`config.mk`:
```
export PLATFORM = ihp-sg13g2
export DESIGN_NAME = intersection_phase_scheduler
export DESIGN_NICKNAME = d
export VERILOG_FILES = /design/src/rtl/isp_pkg.sv /design/src/rtl/phase_timer.sv /design/src/rtl/intersection_phase_scheduler.sv
export SDC_FILE = /design/constraint.sdc
export NUM_CORES = 1
export LEC_CHECK = 0
export ABC_AREA = 1
export BUFFER_PORTS_ARGS = -buffer_cell sg13g2_buf_2
export CAP_MARGIN = 20
export CELL_PAD_IN_SITES_DETAIL_PLACEMENT = 1
export CELL_PAD_IN_SITES_GLOBAL_PLACEMENT = 1
export CORE_MARGIN = 20
export CORE_UTILIZATION = 39
export CTS_CLUSTER_SIZE = 7
export DETAILED_ROUTE_END_ITERATION = 10
export PLACE_DENSITY = 0.87
export SETUP_SLACK_MARGIN = 0.4
export SYNTH_ARGS = -nofsm -noshare
export SYNTH_HDL_FRONTEND = slang
export SYNTH_SLANG_ARGS = --single-unit
```
`constraint.sdc`:
```
create_clock -name clk -period 1.3 [get_ports clk]
set_input_delay 0.26 -clock clk [delete_from_list [all_inputs] [get_ports clk]]
set_output_delay 0.26 -clock clk [all_outputs]
set_load 0.02 [all_outputs]
```
`src/rtl/isp_pkg.sv`:
```
// Shared types for the intersection phase scheduler.
//   phase_e : scheduler state encoding, also exported on the phase port
//   dir_e   : road that receives the next green after an all-red
//   max_of5 : largest of five durations, used to size the phase timer
package isp_pkg;

    typedef enum logic [3:0] {
        ALL_RED   = 4'd0,
        NS_GREEN  = 4'd1,
        NS_YELLOW = 4'd2,
        EW_GREEN  = 4'd3,
        EW_YELLOW = 4'd4,
        PED_WALK  = 4'd5,
        EMERG     = 4'd6
    } phase_e;

    typedef enum logic {
        NS = 1'b0,
        EW = 1'b1
    } dir_e;

    function automatic int max_of5(input int a, input int b, input int c,
                                   input int d, input int e);
        int m;
        m = a;
        if (b > m) m = b;
        if (c > m) m = c;
        if (d > m) m = d;
        if (e > m) m = e;
        return m;
    endfunction

endpackage

```
`src/rtl/phase_timer.sv`:
```
// Phase timer: loadable down-counter with an expire flag, plus an up-counter
// of cycles spent in the current phase.
//   clk, rst_n   : clock, asynchronous active-low reset
//   load         : restart both counters for a new phase
//   load_value   : duration of the new phase in cycles
//   expired      : high during the last cycle of a timed phase
//   elapsed      : 1 in the first cycle of a phase, saturates at all-ones
module phase_timer #(
    parameter int               WIDTH       = 5,
    parameter logic [WIDTH-1:0] RESET_VALUE = '0
) (
    input  logic             clk,
    input  logic             rst_n,
    input  logic             load,
    input  logic [WIDTH-1:0] load_value,
    output logic             expired,
    output logic [WIDTH-1:0] elapsed
);

    logic [WIDTH-1:0] remaining;

    // A phase of N cycles starts at N and expires when one cycle is left,
    // so the transition lands exactly after N cycles.
    always_ff @(posedge clk or negedge rst_n) begin
        if (!rst_n) begin
            remaining <= RESET_VALUE;
            elapsed   <= WIDTH'(1);
        end else if (load) begin
            remaining <= load_value;
            elapsed   <= WIDTH'(1);
        end else begin
            if (remaining != '0) remaining <= remaining - 1'b1;
            if (elapsed != '1)   elapsed   <= elapsed + 1'b1;
        end
    end

    assign expired = (remaining <= WIDTH'(1));

endmodule

```
`src/rtl/intersection_phase_scheduler.sv`:
```
// Intersection phase scheduler: Moore FSM sequencing NS (main) and EW (side)
// greens, a shared pedestrian walk phase and emergency pre-emption.
//   clk, rst_n                      : clock, asynchronous active-low reset
//   ns_car, ew_car                  : vehicle presence, level
//   ped_request                     : pedestrian button, latched into ped_pending
//   emergency                       : pre-emption request, level
//   ns_red/ns_yellow/ns_green       : NS lamps
//   ew_red/ew_yellow/ew_green       : EW lamps
//   ped_walk, ped_dont_walk         : pedestrian signals
//   phase                           : current state encoding
//   ped_pending                     : latched pedestrian request
module intersection_phase_scheduler
    import isp_pkg::*;
#(
    parameter int GREEN_MIN    = 8,
    parameter int GREEN_MAX    = 20,
    parameter int YELLOW_TIME  = 3,
    parameter int ALL_RED_TIME = 2,
    parameter int WALK_TIME    = 6
) (
    input  logic       clk,
    input  logic       rst_n,
    input  logic       ns_car,
    input  logic       ew_car,
    input  logic       ped_request,
    input  logic       emergency,
    output logic       ns_red,
    output logic       ns_yellow,
    output logic       ns_green,
    output logic       ew_red,
    output logic       ew_yellow,
    output logic       ew_green,
    output logic       ped_walk,
    output logic       ped_dont_walk,
    output logic [3:0] phase,
    output logic       ped_pending
);

    localparam int TW = $clog2(max_of5(GREEN_MIN, GREEN_MAX, YELLOW_TIME,
                                       ALL_RED_TIME, WALK_TIME) + 1);

    localparam logic [TW-1:0] T_GREEN_MIN = TW'(GREEN_MIN);
    localparam logic [TW-1:0] T_GREEN_MAX = TW'(GREEN_MAX);
    localparam logic [TW-1:0] T_YELLOW    = TW'(YELLOW_TIME);
    localparam logic [TW-1:0] T_ALL_RED   = TW'(ALL_RED_TIME);
    localparam logic [TW-1:0] T_WALK      = TW'(WALK_TIME);

    phase_e          state, state_next;
    dir_e            next_dir;
    logic            to_ew, to_ns;
    logic            timer_load;
    logic [TW-1:0]   timer_value;
    logic            timer_expired;
    logic [TW-1:0]   elapsed;

    // NS is the rest road and holds green without a call, so its presence
    // sensor never changes the sequence.
    logic unused_ns_car;
    assign unused_ns_car = ns_car;

    phase_timer #(
        .WIDTH       (TW),
        .RESET_VALUE (T_ALL_RED)
    ) u_timer (
        .clk        (clk),
        .rst_n      (rst_n),
        .load       (timer_load),
        .load_value (timer_value),
        .expired    (timer_expired),
        .elapsed    (elapsed)
    );

    always_ff @(posedge clk or negedge rst_n) begin
        if (!rst_n) begin
            state <= ALL_RED;
        end else begin
            state <= state_next;
        end
    end

    // Emergency overrides demand and timers, but a yellow always runs to
    // completion. A green cut short by emergency does not hand the next
    // green to the other road, so the interrupted road is served again.
    always_comb begin
        state_next = state;
        to_ew      = 1'b0;
        to_ns      = 1'b0;
        unique case (state)
            ALL_RED: begin
                if (emergency)          state_next = EMERG;
                else if (timer_expired) begin
                    if (ped_pending)         state_next = PED_WALK;
                    else if (next_dir == NS) state_next = NS_GREEN;
                    else                     state_next = EW_GREEN;
                end
            end
            NS_GREEN: begin
                if (emergency) begin
                    state_next = NS_YELLOW;
                end else if ((ew_car || ped_pending) &&
                             (elapsed >= T_GREEN_MIN || elapsed >= T_GREEN_MAX)) begin
                    state_next = NS_YELLOW;
                    to_ew      = 1'b1;
                end
            end
            EW_GREEN: begin
                if (emergency) begin
                    state_next = EW_YELLOW;
                end else if (elapsed >= T_GREEN_MAX ||
                             (elapsed >= T_GREEN_MIN && !ew_car)) begin
                    state_next = EW_YELLOW;
                    to_ns      = 1'b1;
                end
            end
            NS_YELLOW, EW_YELLOW: begin
                if (timer_expired) state_next = emergency ? EMERG : ALL_RED;
            end
            PED_WALK: begin
                if (emergency)          state_next = EMERG;
                else if (timer_expired) state_next = ALL_RED;
            end
            EMERG: begin
                if (!emergency) state_next = ALL_RED;
            end
            default: state_next = ALL_RED;
        endcase
    end

    // The timer restarts on every state change with the new state's duration;
    // greens and EMERG time themselves from elapsed or the emergency level.
    always_comb begin
        timer_load  = (state_next != state);
        timer_value = '0;
        unique case (state_next)
            ALL_RED:              timer_value = T_ALL_RED;
            NS_YELLOW, EW_YELLOW: timer_value = T_YELLOW;
            PED_WALK:             timer_value = T_WALK;
            default:              timer_value = '0;
        endcase
    end

    always_ff @(posedge clk or negedge rst_n) begin
        if (!rst_n) begin
            next_dir <= NS;
        end else if (to_ew) begin
            next_dir <= EW;
        end else if (to_ns) begin
            next_dir <= NS;
        end
    end

    // Entering the walk serves the request, which takes precedence over a
    // button press sampled on that same edge; presses during the walk are
    // dropped.
    always_ff @(posedge clk or negedge rst_n) begin
        if (!rst_n) begin
            ped_pending <= 1'b0;
        end else if (state_next == PED_WALK && state != PED_WALK) begin
            ped_pending <= 1'b0;
        end else if (ped_request && state != PED_WALK) begin
            ped_pending <= 1'b1;
        end
    end

    always_comb begin
        ns_red    = 1'b1;
        ns_yellow = 1'b0;
        ns_green  = 1'b0;
        ew_red    = 1'b1;
        ew_yellow = 1'b0;
        ew_green  = 1'b0;
        ped_walk  = 1'b0;
        unique case (state)
            NS_GREEN:  begin ns_red = 1'b0; ns_green  = 1'b1; end
            NS_YELLOW: begin ns_red = 1'b0; ns_yellow = 1'b1; end
            EW_GREEN:  begin ew_red = 1'b0; ew_green  = 1'b1; end
            EW_YELLOW: begin ew_red = 1'b0; ew_yellow = 1'b1; end
            PED_WALK:  ped_walk = 1'b1;
            default:   ;
        endcase
        ped_dont_walk = ~ped_walk;
    end

    assign phase = state;

endmodule

```
==> flow_metrics.tcl, run 1 <==
set metrics [dict create \
    status "finished, violations left" \
    violations "setup timing" \
    syn_area_per_cell_sq_um 13.0 \
    final_cells 244 \
    pwr-share-comb_pct 68.2 \
    antenna_found_initial 0 \
    cts_tree "built" \
    synth_xor_area_share_pct 2.24 \
    critical-path-max-stage-delay_ps 230 \
    nets 249 \
    grt_pass1_wl_um 10900 \
    switchingPower_mw 1.78 \
    rsz0062_at_grt "yes" \
    critical_path_depth 12 \
    core_area_sq_um 4500 \
    wl_metal2_um 4460 \
    worstSetupPathType "reg2reg" \
    cts_buffers 5 \
    die_area_sq_um 12200 \
    wl_per_cell_um 35.8 \
    slew_violations 0 \
    ys_seq_area_share_pct 37.7 \
    num_rows 17 \
    drt-vias-per-instance 6.53 \
    initialDrtViolationCount 150 \
    relSlewSlack_pct 90.8 \
    syn_nets 156 \
    reg2reg_slack_ps -380 \
    crit_path_cell_trace "nor2_2 -> nand2_2 -> nand2_1 -> a21oi_1 -> nor2_2 -> nand3_1 -> nand2_2 -> buf_1 -> inv_1 -> nor3_1 -> nor2_2 -> nor2_2" \
    placed_cells 206 \
    r2r-end "u_timer.remaining[2]" \
    setup_viol 14 \
    slowest_stage "dfrbpq_1" \
    path_max_fanout 4 \
    worstPathRequired_ps 1370 \
    drc 0 \
    seq_power_share_pct 24.4 \
    place.gp.congestion 0.468 \
    startpoint_type "flop" \
    hold_class "in2async" \
    worst_clock_skew_ps 6.17 \
    ys_warn_count 1 \
    finalCriticalPeriod_ps 1680 \
    syn_to_final_growth_pct 61.7 \
    p_int_mw 2.33 \
    clkPwrFrac_pct 7.4 \
    utilization_pct 69.9 \
    root_buffer "buf_4" \
    overflow 0 \
    fin_ws_ps -375 \
    dp_hpwl_um 3750 \
    worstReg2RegStart "u_timer.remaining[3]" \
    vias 1594 \
    ctsHoldBuffers 0 \
    synth_compound_area_share_pct 6.99 \
    portBuffers 16 \
    grt_pass1_vias 1488 \
    tightest_slew_ps 231 \
    cts.sinks 15 \
    fin_crit_sh_pct 129 \
    switching_share_pct 43.4 \
    drive_gt1_share_pct 46.7 \
    p_leak_nw 80.3 \
    netlist_instances 150 \
    cp_num_buf_inv 2 \
    arrival_ps 1740 \
    finalHoldViolCount 0 \
    dr_wl_metal3_um 3320 \
    grt_max_degree 8 \
    r2r_cells 12 \
    totalWireLength_um 8740 \
    wl_metal4_um 958 \
    ir_drop_mv 24.6 \
    power_density_nw_per_um2 1310 \
    fanout_violations 0 \
    grt_use_total_pct 8.28 \
    ios 19 \
    yosysUniqueCellTypes 22 \
    worst_path_most_repeated_cell "nor2_2" \
    dpl-instance-area_sq_um 2390 \
    ant_nets 0 \
    htreeDepth 2 \
    nWellTaps 0 \
    diodes 0 \
    synth_comb_area_leader "simple AND/OR/NAND/NOR gates" \
    end_kind "flop" \
    finalPower_mw 4.11 \
    yosys.area_share.simple_pct 43.9 \
    cpLargestDelayFamily "simple AND/OR/NAND/NOR gates" \
    maxCapViolCount 0 \
    pre_cts_slack_ps -132 \
    syn_area_sq_um 1950 \
    dieWidth_um 111 \
    ys_ff_latch 15 \
    final_area_sq_um 3150 \
    fmax_ghz 0.597 \
    yosys-mux-area-fraction_pct 0 \
    dieHeight_um 111 \
    drtPass1Iterations 4 \
    start_util_pct 43.2 \
    cts.path.max_buffers 2 \
    path_clk_slew_ps 40 \
    clock_latency_ps 190 \
]
[kinds of logic after synthesis]
family / Yosys count
simple gates: 96
buf+inv: 20
compound gates: 15
other cells: 1
xor+xnor: 3
flops: 15
[flip-flops by register name (all words and copies together), names as in the netlist]
register	count
u_timer.elapsed	5
ped_pending	1
phase	3
u_timer.remaining	5
next_dir	1
[Yosys cell counts]
cell	count	area (sq um)
nor3_1	3	27.2
xor2_1	1	14.5
dfrbpq_1	15	735
buf_4	1	14.5
nor3_2	6	98.0
tielo	1	7.26
inv_4	1	10.9
nand3_1	11	99.8
nor2_2	8	87.1
nand2b_1	2	18.1
a21oi_1	8	72.6
nand2_1	24	174
nor2b_1	7	63.5
nor2_1	26	189
inv_1	13	70.8
buf_1	1	7.26
nand2_2	8	87.1
o21ai_1	7	63.5
xnor2_1	2	29.0
nand4_1	1	10.9
buf_16	1	45.4
inv_2	3	21.8
[worst register-to-register path, stage delays in order (launching register included)]
cell and delay, ps:
dfrbpq_1 230, nor2_2 110, nand2_2 100, nand2_1 100, a21oi_1 120, nor2_2 130, nand3_1 180, nand2_2 80
buf_1 120, inv_1 70, nor3_1 150, nor2_2 90, nor2_2 80
[cell type report]
type	instances	area (sq um)
Clock buffer	7	87.1
Clock inverter	1	5.44
Fill cell	321	1360
Inverter	17	125
Multi-Input combinational cell	114	1150
Sequential cell	15	749
Tie cell	1	7.26
Timing Repair Buffer	89	1020
[power by group through the flow]
stage | combinational [mW] | sequential [mW] | clock (mW)
2_1_floorplan | 1.04 | 0.992 | 0
4_1_cts | 2.21 | 0.967 | 0.289
6_report | 2.81 | 1.00 | 0.305
3_5_place_dp | 1.68 | 0.969 | 0
3_3_place_gp | 1.59 | 0.959 | 0
5_1_grt | 2.95 | 1.01 | 0.318
[cell usage in the layout, fill, tap and decap left out, drive strengths merged]
cell type	netlist	routed
o21ai	7	7
nor2b	7	7
xnor2	2	2
nand4	1	1
nand2	32	32
a21oi	8	8
nand2b	2	2
nor3	9	9
nand3	11	11
buf	3	96
inv	17	18
nor2	34	34
dfrbpq	15	15
tielo	1	1
xor2	1	1
[worst max-delay path by stage]
stage / start / endpoint / slack (ps)
finish: u_timer.remaining[3] / u_timer.remaining[2] / -380
global route: u_timer.elapsed[4] / u_timer.remaining[2] / -410
CTS: u_timer.elapsed[4] / u_timer.remaining[2] / -70
detailed placement: ew_car / u_timer.remaining[1] / -130
global placement: ew_car / u_timer.remaining[1] / -50
floorplan: phase[1] / u_timer.remaining[2] / -10
[per-layer routing]
metal | share of wire (%) | global-route usage [%]
Metal5 | 0 | 0
Metal4 | 11 | 0.665
Metal3 | 38 | 11.4
Metal2 | 51 | 22.7
[repair_timing]
item | 4_1_cts | 5_1_grt
endpoints found under the setup margin | 24 | 26
resized for setup | 42 | 34
hold endpoints to repair | 0 | 0
cloned | 0 | 0
pin swaps | 15 | 12
setup buffers | 22 | 8
[through the flow]
step / hold WS (ps) / TNS (ps)
global route: 305 / -4500
CTS: 286 / -505
floorplan: 278 / -28.0
detailed placement: 298 / -1110
finish: 310 / -3970
global placement: 293 / -296
No activity file was read; power rests on OpenSTA's default activity.
==> inputs of run 2 (changes only) <==
--- a/config.mk
+++ b/config.mk
@@ -12,6 +12,7 @@
 export CELL_PAD_IN_SITES_GLOBAL_PLACEMENT = 1
 export CORE_MARGIN = 20
 export CORE_UTILIZATION = 39
+export CTS_BUF_LIST = sg13g2_buf_16
 export CTS_CLUSTER_SIZE = 7
 export DETAILED_ROUTE_END_ITERATION = 10
 export PLACE_DENSITY = 0.87
==> run 2 against run 1 <==
Compared with the run above: the run still ends with setup timing unresolved; critical path depth grew 1; clock-buffer cell count is 2 lower; register-to-register slack gained 50 ps; global-route usage fell by 0.54 points; core utilization grew 0.16 points; die area unchanged; sequential share of layout area is 0.17 points lower; wire length shrank 11%.
==> flow_metrics.tcl, run 2 (synthesis results as in run 1) <==
set metrics [dict create \
    status "finished, violations left" \
    violations "setup timing" \
    hp-start "u_timer.remaining[4]" \
    totalWireLength_um 7800 \
    switchingPower_mw 1.77 \
    syn_to_final_growth_pct 62.1 \
    tightest_slew_ps 187 \
    die_area_sq_um 12200 \
    end_kind "flop" \
    finalPower_mw 4.42 \
    hold_class "reg2reg" \
    dieWidth_um 111 \
    path_max_fanout 7 \
    antenna_found_initial 0 \
    pwr-share-comb_pct 60.1 \
    ctsHoldBuffers 0 \
    placed_cells 206 \
    drive_gt1_share_pct 42.4 \
    htreeDepth 2 \
    num_rows 17 \
    fmax_ghz 0.617 \
    cts.path.max_buffers 2 \
    fanout_violations 0 \
    r2r_cells 13 \
    seq_power_share_pct 22.5 \
    path_clk_slew_ps 20 \
    drt-vias-per-instance 6.16 \
    worst_clock_skew_ps 3.24 \
    power_density_nw_per_um2 1400 \
    grt_max_degree 8 \
    maxCapViolCount 0 \
    reg2reg_slack_ps -320 \
    rsz0062_at_grt "yes" \
    start_util_pct 43.2 \
    layout_commonest_cell "buf_1" \
    hold_depth 2 \
    nWellTaps 0 \
    r2r-end "u_timer.remaining[1]" \
    holdPathEnd "u_timer.remaining[4]" \
    fin_ws_ps -322 \
    core_area_sq_um 4500 \
    worstPathRequired_ps 1310 \
    dp_hpwl_um 3750 \
    fin_hold_ws_ps 320 \
    cts_tree "built" \
    clkPwrFrac_pct 17.4 \
    startpoint_type "flop" \
    critPathLaunch "phase[2]" \
    relSlewSlack_pct 92.5 \
    overflow 0 \
    setup_viol 11 \
    grt_use_metal3_pct 10.4 \
    grtUsagemetal4_pct 1.21 \
    grt_pass1_vias 1474 \
    drtPass1Iterations 4 \
    root_buffer "buf_16" \
    grt_util_metal2_pct 20.9 \
    wl_per_cell_um 32.8 \
    arrival_ps 1630 \
    worstReg2RegStart "phase[2]" \
    worstSetupPathType "reg2reg" \
    finalCriticalPeriod_ps 1620 \
    ios 19 \
    p_int_mw 2.65 \
    vias 1466 \
    diodes 0 \
    grt_pass1_wl_um 10300 \
    fin_crit_sh_pct 125 \
    clock_latency_ps 130 \
    portBuffers 16 \
    nets 243 \
    ir_drop_mv 13.1 \
    final_cells 238 \
    cts_buffers 5 \
    finalHoldViolCount 0 \
    slew_violations 0 \
    cts.sinks 15 \
    grt_use_total_pct 7.75 \
    initialDrtViolationCount 150 \
    dieHeight_um 111 \
    place.gp.congestion 0.468 \
    p_leak_nw 85.4 \
    switching_share_pct 40.0 \
    drc 0 \
    grt_busiest_layer "Metal2" \
    final_cell_mix "buf_1 (47), nor2_2 (23), nand2_1 (21), buf_2 (19), buf_8 (15)" \
    ant_nets 0 \
]
run 2: final cells by class:
class / instances / area [sq um]
clock inverters: 3 / 16.3
flip-flops and latches: 15 / 746
tie cells: 1 / 7.26
repair buffers: 83 / 896
clock buffers: 5 / 227
fillers: 302 / 1350
multi-input cells: 114 / 1140
inverters: 17 / 127
run 2: worst max-delay path by stage:
| stage | slack [ps] | end |
|---|---|---|
| final | -320 | u_timer.remaining[1] |
| after global routing | -400 | u_timer.remaining[1] |
| after CTS | -130 | u_timer.remaining[2] |
| after detailed placement | -130 | u_timer.remaining[1] |
| after global placement | -50 | u_timer.remaining[1] |
| after floorplan | -10 | u_timer.remaining[2] |
run 2: power by group through the flow:
stage / clock, mW / combinational (mW) / sequential, mW
2_1_floorplan: 0 / 1.04 / 0.992
3_5_place_dp: 0 / 1.68 / 0.969
5_1_grt: 0.787 / 2.82 / 1.01
3_3_place_gp: 0 / 1.59 / 0.959
4_1_cts: 0.764 / 2.11 / 0.973
6_report: 0.768 / 2.66 / 0.994
run 2: stage by stage:
step	utilization, %	worst slack (ps)	setup TNS, ps	cell area (sq um)
detailed placement	53.1	-132	-1110	2390
floorplan	-	-14.5	-28.0	1970
CTS	65.1	-131	-1030	2930
finish	70.1	-322	-2960	3160
global route	70.1	-404	-3700	3160
global placement	53.1	-51.6	-296	2390
run 2: timing repair:
item / in CTS / in global routing
gates resized for setup: 36 / 26
setup endpoints to repair: 22 / 22
setup buffers: 11 / 13
pin swaps: 15 / 19
run 2: layer usage:
| metal | share of wire [%] | routed length, um |
|---|---|---|
| Metal2 | 54 | 4210 |
| Metal4 | 8.0 | 621 |
| Metal3 | 38 | 2970 |
| Metal5 | 0 | 0 |
run 2: worst max-delay path, cell delays in order (launching register included):
cell	delay, ps
dfrbpq_2	220
nor3_2	180
nor2_1	110
a21oi_1	130
nor2_2	80
buf_1	90
nand2_2	50
nand2_1	90
nand2_2	60
nand3_1	150
buf_8	130
nor2_2	70
nand2_1	80
nand2_1	50
